[src/rtl/pwm_param_adjuster.sv]
// -----------------------------------------------------------------------------
// pwm_param_adjuster
//
// Push-button parameter adjuster for PWM control. There are N_CH channels.
// Each channel holds one W-bit setting, such as a duty or a period count.
// Each channel has its own Inc and Dec buttons. Each button goes through
// three steps:
//   - a 2-FF synchroniser,
//   - a debouncer,
//   - a press-and-hold auto-repeat generator.
// The resulting step events move the setting within a per-channel
// [MIN, MAX] range. Each channel has its own STEP. The setting either
// saturates at the bounds or wraps around (WRAP).
//
// Ports
//   CLK      in   1        system clock
//   Rstn     in   1        synchronous reset, active low
//   Inc      in   N_CH     raw increment buttons, active low, asynchronous
//   Dec      in   N_CH     raw decrement buttons, active low, asynchronous
//   Value    out  N_CH*W   current settings, packed, ch0 in LSBs
//   Changed  out  N_CH     1-clock pulse when that channel's Value changed
//   AtMin    out  N_CH     Value == MIN for that channel
//   AtMax    out  N_CH     Value == MAX for that channel
//
// Latency from a clean raw press edge to the Value update is
// 2 (sync) + DB_CYCLES (debounce) + 1 (update) clocks.
// -----------------------------------------------------------------------------
module pwm_param_adjuster #(
   parameter int                N_CH      = 2,
   parameter int                W         = 24,
   parameter logic [N_CH*W-1:0] INIT_VEC  = {24'd50, 24'd250_000},
   parameter logic [N_CH*W-1:0] MIN_VEC   = {24'd0, 24'd0},
   parameter logic [N_CH*W-1:0] MAX_VEC   = {24'd100, 24'd500_000},
   parameter logic [N_CH*W-1:0] STEP_VEC  = {24'd10, 24'd50_000},
   parameter int                WRAP      = 0,
   parameter int                DB_CYCLES = 1_000_000,
   parameter int                RPT_DELAY = 25_000_000,
   parameter int                RPT_RATE  = 5_000_000
) (
   input  logic              CLK,
   input  logic              Rstn,
   input  logic [N_CH-1:0]   Inc,
   input  logic [N_CH-1:0]   Dec,
   output logic [N_CH*W-1:0] Value,
   output logic [N_CH-1:0]   Changed,
   output logic [N_CH-1:0]   AtMin,
   output logic [N_CH-1:0]   AtMax
);

   // Buttons are handled uniformly: indices [N_CH-1:0] are Inc and
   // indices [2*N_CH-1:N_CH] are Dec.
   localparam int NB       = 2 * N_CH;

   // The debounce counter only ever holds 0 .. DB_CYCLES-1.
   localparam int DB_W     = (DB_CYCLES > 1) ? $clog2(DB_CYCLES) : 1;
   localparam logic [DB_W-1:0] DB_LAST = DB_W'(DB_CYCLES - 1);

   // The hold counter counts clocks since the last event, up to the larger
   // of the first-repeat delay and the repeat interval.
   localparam int HOLD_MAX = (RPT_DELAY > RPT_RATE) ? RPT_DELAY : RPT_RATE;
   localparam int HC_W     = $clog2(HOLD_MAX + 1);
   localparam logic [HC_W-1:0] HOLD_FIRST = HC_W'(RPT_DELAY);
   localparam logic [HC_W-1:0] HOLD_RATE  = HC_W'(RPT_RATE);

   // Increment with bound handling. The sum is formed in W+1 bits, so a
   // setting near the top of the W-bit range cannot overflow silently.
   function automatic logic [W-1:0] step_up(input logic [W-1:0] v,
                                            input logic [W-1:0] lo,
                                            input logic [W-1:0] hi,
                                            input logic [W-1:0] st);
      logic [W:0] sum;
      sum = {1'b0, v} + {1'b0, st};
      if ((WRAP != 0) && (v == hi))
         return lo;
      if (sum > {1'b0, hi})
         return hi;
      return sum[W-1:0];
   endfunction

   // Decrement with bound handling. The floor test compares v against
   // lo+st in W+1 bits rather than forming v-st, which could underflow.
   function automatic logic [W-1:0] step_down(input logic [W-1:0] v,
                                              input logic [W-1:0] lo,
                                              input logic [W-1:0] hi,
                                              input logic [W-1:0] st);
      logic [W:0] floor_v;
      floor_v = {1'b0, lo} + {1'b0, st};
      if ((WRAP != 0) && (v == lo))
         return hi;
      if ({1'b0, v} < floor_v)
         return lo;
      return v - st;
   endfunction

   logic [NB-1:0] btn_raw;
   logic [NB-1:0] vld_p2;

   assign btn_raw = {Dec, Inc};

   for (genvar b = 0; b < NB; b++) begin : g_btn
      logic            sync_p0;
      logic            sync_p1;
      logic            pressed;     // debounced state, 1 = pressed
      logic [DB_W-1:0] db_cnt;
      logic            rpt_first;   // still waiting for the first repeat
      logic [HC_W-1:0] hold_cnt;    // clocks since the last event of this hold
      logic            evt_q;
      logic            differ;
      logic            flip;
      logic            hold_due;

      assign differ   = (~sync_p1) != pressed;
      assign flip     = differ && (db_cnt == DB_LAST);
      assign hold_due = hold_cnt == (rpt_first ? HOLD_FIRST : HOLD_RATE);

      always_ff @(posedge CLK) begin
         if (!Rstn) begin
            // The synchronisers restart as "released". This lets a button
            // that is held through reset show up later as a fresh press.
            sync_p0   <= 1'b1;
            sync_p1   <= 1'b1;
            pressed   <= 1'b0;
            db_cnt    <= '0;
            rpt_first <= 1'b0;
            hold_cnt  <= '0;
            evt_q     <= 1'b0;
         end else begin
            // ---- stage p0/p1: two-flop synchroniser ----
            sync_p0 <= btn_raw[b];
            sync_p1 <= sync_p0;

            // ---- stage p2: debounce and event generation ----
            // Any sample that agrees with the debounced state restarts
            // the stability count.
            if (!differ || flip)
               db_cnt <= '0;
            else
               db_cnt <= db_cnt + DB_W'(1);

            evt_q <= 1'b0;
            if (flip) begin
               pressed <= ~pressed;
               if (!pressed) begin
                  // Press: one immediate event, then arm the hold timer.
                  evt_q     <= 1'b1;
                  rpt_first <= 1'b1;
                  hold_cnt  <= HC_W'(1);
               end else begin
                  // Release: stop the repeat at once.
                  rpt_first <= 1'b0;
                  hold_cnt  <= '0;
               end
            end else if (pressed && (RPT_DELAY != 0)) begin
               if (hold_due) begin
                  evt_q     <= 1'b1;
                  rpt_first <= 1'b0;
                  hold_cnt  <= HC_W'(1);
               end else begin
                  hold_cnt  <= hold_cnt + HC_W'(1);
               end
            end
         end
      end

      assign vld_p2[b] = evt_q;
   end

   for (genvar c = 0; c < N_CH; c++) begin : g_ch
      localparam logic [W-1:0] C_INIT = INIT_VEC[c*W +: W];
      localparam logic [W-1:0] C_MIN  = MIN_VEC[c*W +: W];
      localparam logic [W-1:0] C_MAX  = MAX_VEC[c*W +: W];
      localparam logic [W-1:0] C_STEP = STEP_VEC[c*W +: W];

      logic         inc_vld;
      logic         dec_vld;
      logic [W-1:0] next_v;
      logic [W-1:0] value_p3;
      logic         chg_p3;

      assign inc_vld = vld_p2[c];
      assign dec_vld = vld_p2[N_CH + c];

      // Inc and Dec events that arrive in the same clock cancel each other.
      always_comb begin
         next_v = value_p3;
         if (inc_vld && !dec_vld)
            next_v = step_up(value_p3, C_MIN, C_MAX, C_STEP);
         else if (dec_vld && !inc_vld)
            next_v = step_down(value_p3, C_MIN, C_MAX, C_STEP);
      end

      // ---- stage p3: setting register and change pulse ----
      always_ff @(posedge CLK) begin
         if (!Rstn) begin
            value_p3 <= C_INIT;
            chg_p3   <= 1'b0;
         end else begin
            value_p3 <= next_v;
            chg_p3   <= next_v != value_p3;
         end
      end

      assign Value[c*W +: W] = value_p3;
      assign Changed[c]      = chg_p3;
      assign AtMin[c]        = value_p3 == C_MIN;
      assign AtMax[c]        = value_p3 == C_MAX;
   end

endmodule
[config.mk]
export PLATFORM = ihp-sg13g2
export DESIGN_NAME = pwm_param_adjuster
export DESIGN_NICKNAME = d
export VERILOG_FILES = /design/src/rtl/pwm_param_adjuster.sv
export SDC_FILE = /design/constraint.sdc
export NUM_CORES = 1
export LEC_CHECK = 0
export ABC_AREA = 1
export BUFFER_PORTS_ARGS = -buffer_cell sg13g2_buf_2
export CAP_MARGIN = 20
export CORE_MARGIN = 22
export CORE_UTILIZATION = 31
export CTS_CLUSTER_DIAMETER = 100
export DETAILED_ROUTE_END_ITERATION = 8
export MAX_ROUTING_LAYER = Metal4
export PLACE_DENSITY = 0.51
export SLEW_MARGIN = 20
export SYNTH_ARGS = -nofsm -noshare
export SYNTH_HDL_FRONTEND = slang
export SYNTH_SLANG_ARGS = --single-unit
[constraint.sdc]
create_clock -name CLK -period 2.31 [get_ports CLK]
set_clock_uncertainty 0.15 [all_clocks]
set_input_delay 0.1155 -clock CLK [delete_from_list [all_inputs] [get_ports CLK]]
set_output_delay 0.1155 -clock CLK [all_outputs]
set_load 0.005 [all_outputs]
==> metrics.txt <==
drt initial violations 559; detailed-route via count 12300; I/O Pins 60; n_taps 0; Antenna Cells 0; Max-Cap Viols 0; Pleak about 3300 nW; Sink Count 250; Placed Instances between 2000 and 2500; worst hold start Rstn; Antenna Nets Post-Route 0; Worst Setup End Kind output pin; CTS tree done; Peak VDD IR about 6700 uV; post-synth top area cell dfrbpq_1; internal reg-to-reg setup slack 0.15 ns; Post-Route WL 46600 um; drt first pass iters 5; Starting Density a little under a third; most frequent cells in the layout tiehi (250), dfrbpq_1 (248), nor2_1 (246), inv_1 (235), nand2_1 (223); Reg-to-Reg Start g_ch[1].value_p3[17]$_SDFF_PN0_; main area contributors after synthesis dfrbpq_1 (48%), nor2_1 (7.1%), nor3_1 (6.6%); Tcrit/Tclk final 95.7%; HP Class input pin to register; clock buffer depth 3; Core Util, Final 37.3%; critical path arrival 1.95 ns; # DRC 0; status finished, final reports clean; vias in the first global route 12400; total power between 0.009 and 0.01 W; CP Launch Point g_ch[1].value_p3[17]$_SDFF_PN0_; slew margin rel. 81.2%; total gr overflow 0; fmax approximately 0.45 GHz; Synthesis Warnings 1; full die area ~110000 um2; share of cells above drive strength 1 10.6%; Post-layout nets 2233; initial antenna violation count 0; top cell type's share of synthesized area 48.1%; chip height 331 um; Final Wtd Congestion 0.585; Row Count 75; first-pass GRT wire length 75200 um; count of cell types in the netlist 36; commonest non-fill, non-tap cell in the layout tiehi; FF+latch count, synth 250; Core Box Area 81100 um2; Global Route Usage Sum 7.79%; Die X about 330 um; Syn-to-layout area delta 18.8%; Num CTS Buffers 41; actual slew at the worst max-slew pin approximately 0.47 ns; clock latency on the worst-skew pair around 0.26 ns; startpoint types register; IO buf count 59; Syn Inst Count 1809; post-DP HPWL 36300 um; crit path time final 2.21 ns; Avg Cell Area, Syn around 14 um2; largest net degree at the start of global routing 9; Clock transition at path regs 0.02 ns; Hold Fails Final Rpt 0; Clock Tree Root buf_16; # H-tree levels 3; crit-path max FO 5; vias per inst 5.51; RSZ-0062 raised after global routing true; routed length per instance 20.9 um; Pwr Density 328 nW/um2; crit path kind register to output pin; Cell Count, Final, Fillers Out around 2200; sequential cell area fraction in the yosys report 48.1%; pins over their fanout limit 0; synthesized cell area between 20000 and 30000 um2; final setup vio count 0; Slew Viols, Final 0; critical path data required time 2.04 ns
## kinds of logic after synthesis
| logic type | after synthesis | share of synthesized area, % |
|---|---|---|
| other | 1 | 0.0285 |
| DFF | 250 | 48.1 |
| and+or+nand+nor | 999 | 33.9 |
| buffers and inverters | 313 | 7.73 |
| AOI/OAI and AO/OA | 197 | 7.48 |
| xor gates and xnor gates | 49 | 2.79 |
## metrics by stage
stage / setup WS, ns / hold WS, ns / TNS [ns] / instance area, um2
after floorplan: 0.357 / 0.0623 / 0 / 27300
after CTS: 0.0181 / 0.0577 / 0 / 29800
after global routing: -0.0945 / 0.0833 / -0.334 / 30300
after global placement: 0.00481 / 0.106 / 0 / 27800
after detailed placement: 0.0270 / 0.111 / 0 / 27800
final: 0.0984 / 0.0843 / 0 / 30300
## state kept, by name (all words and copies together) (netlist names)
signal / flops
g_btn.sync_p0: 4
g_ch.chg_p3: 2
g_btn.pressed: 4
g_btn.evt_q: 4
g_btn.db_cnt: 80
g_btn.rpt_first: 4
g_btn.hold_cnt: 100
g_btn.sync_p1: 4
g_ch.value_p3: 48
## metal layers
metal | wire, um | GRT usage, %
Metal2 | 24900 | 13.7
Metal3 | 20500 | 9.20
Metal4 | 1220 | 0.0866
Metal5 | 0 | -
## critical path, cell delays in order, from the launching register on
cell and delay (ns):
dfrbpq_1 0.21, nor4_1 0.25, nand2_1 0.10, nor4_1 0.29, nand3_1 0.22, nor4_1 0.42
buf_2 0.19
## where the power goes
| group | internal [W] | switching (W) |
|---|---|---|
| Sequential | 0.00584 | 0.00000224 |
| Combinational | 0.0000214 | 0.0000943 |
| Clock | 0.00262 | 0.00133 |
| Total | 0.00848 | 0.00143 |
## final timing paths
kind | end | cells after the start
max | AtMin[1] | 6
min | g_btn[1].sync_p1$_SDFF_PN1_ | 3
max reg2reg | g_ch[1].chg_p3$_SDFF_PN0_ | 14
min reg2reg | g_btn[3].sync_p1$_SDFF_PN1_ | 1
## cell usage after synthesis, drive strengths merged
cell type and count:
nand2 267, tiehi 1, buf 60, and3 13, nand3b 9, and2 14
and4 1, inv 253, or4 1, nor2 287, nor3 190, o21ai 61
a21o 6, xor2 8, a221oi 12, xnor2 41, dfrbpq 250, nor2b 27
nand2b 33, nor4 32, a21oi 104, nand3 82, nand4 43, a22oi 14
## layout make-up
type / count / area [um2]
clock inverters: 2 / 12.7
clock buffers: 42 / 1880
multi-input cells: 1245 / 11300
flip-flops and latches: 250 / 12300
inverters: 253 / 1420
repair buffers: 186 / 1580
fillers: 5288 / 50900
tie cells: 250 / 1810
## timing repair
| item | 4_1_cts | 5_1_grt |
|---|---|---|
| gates resized for setup | 0 | 23 |
| setup buffers | 0 | 50 |
| setup endpoints to repair | 0 | 13 |
| hold buffers | 6 | 0 |
| hold endpoints to repair | 4 | 0 |
Note: power is estimated with default switching activity, not from simulation.
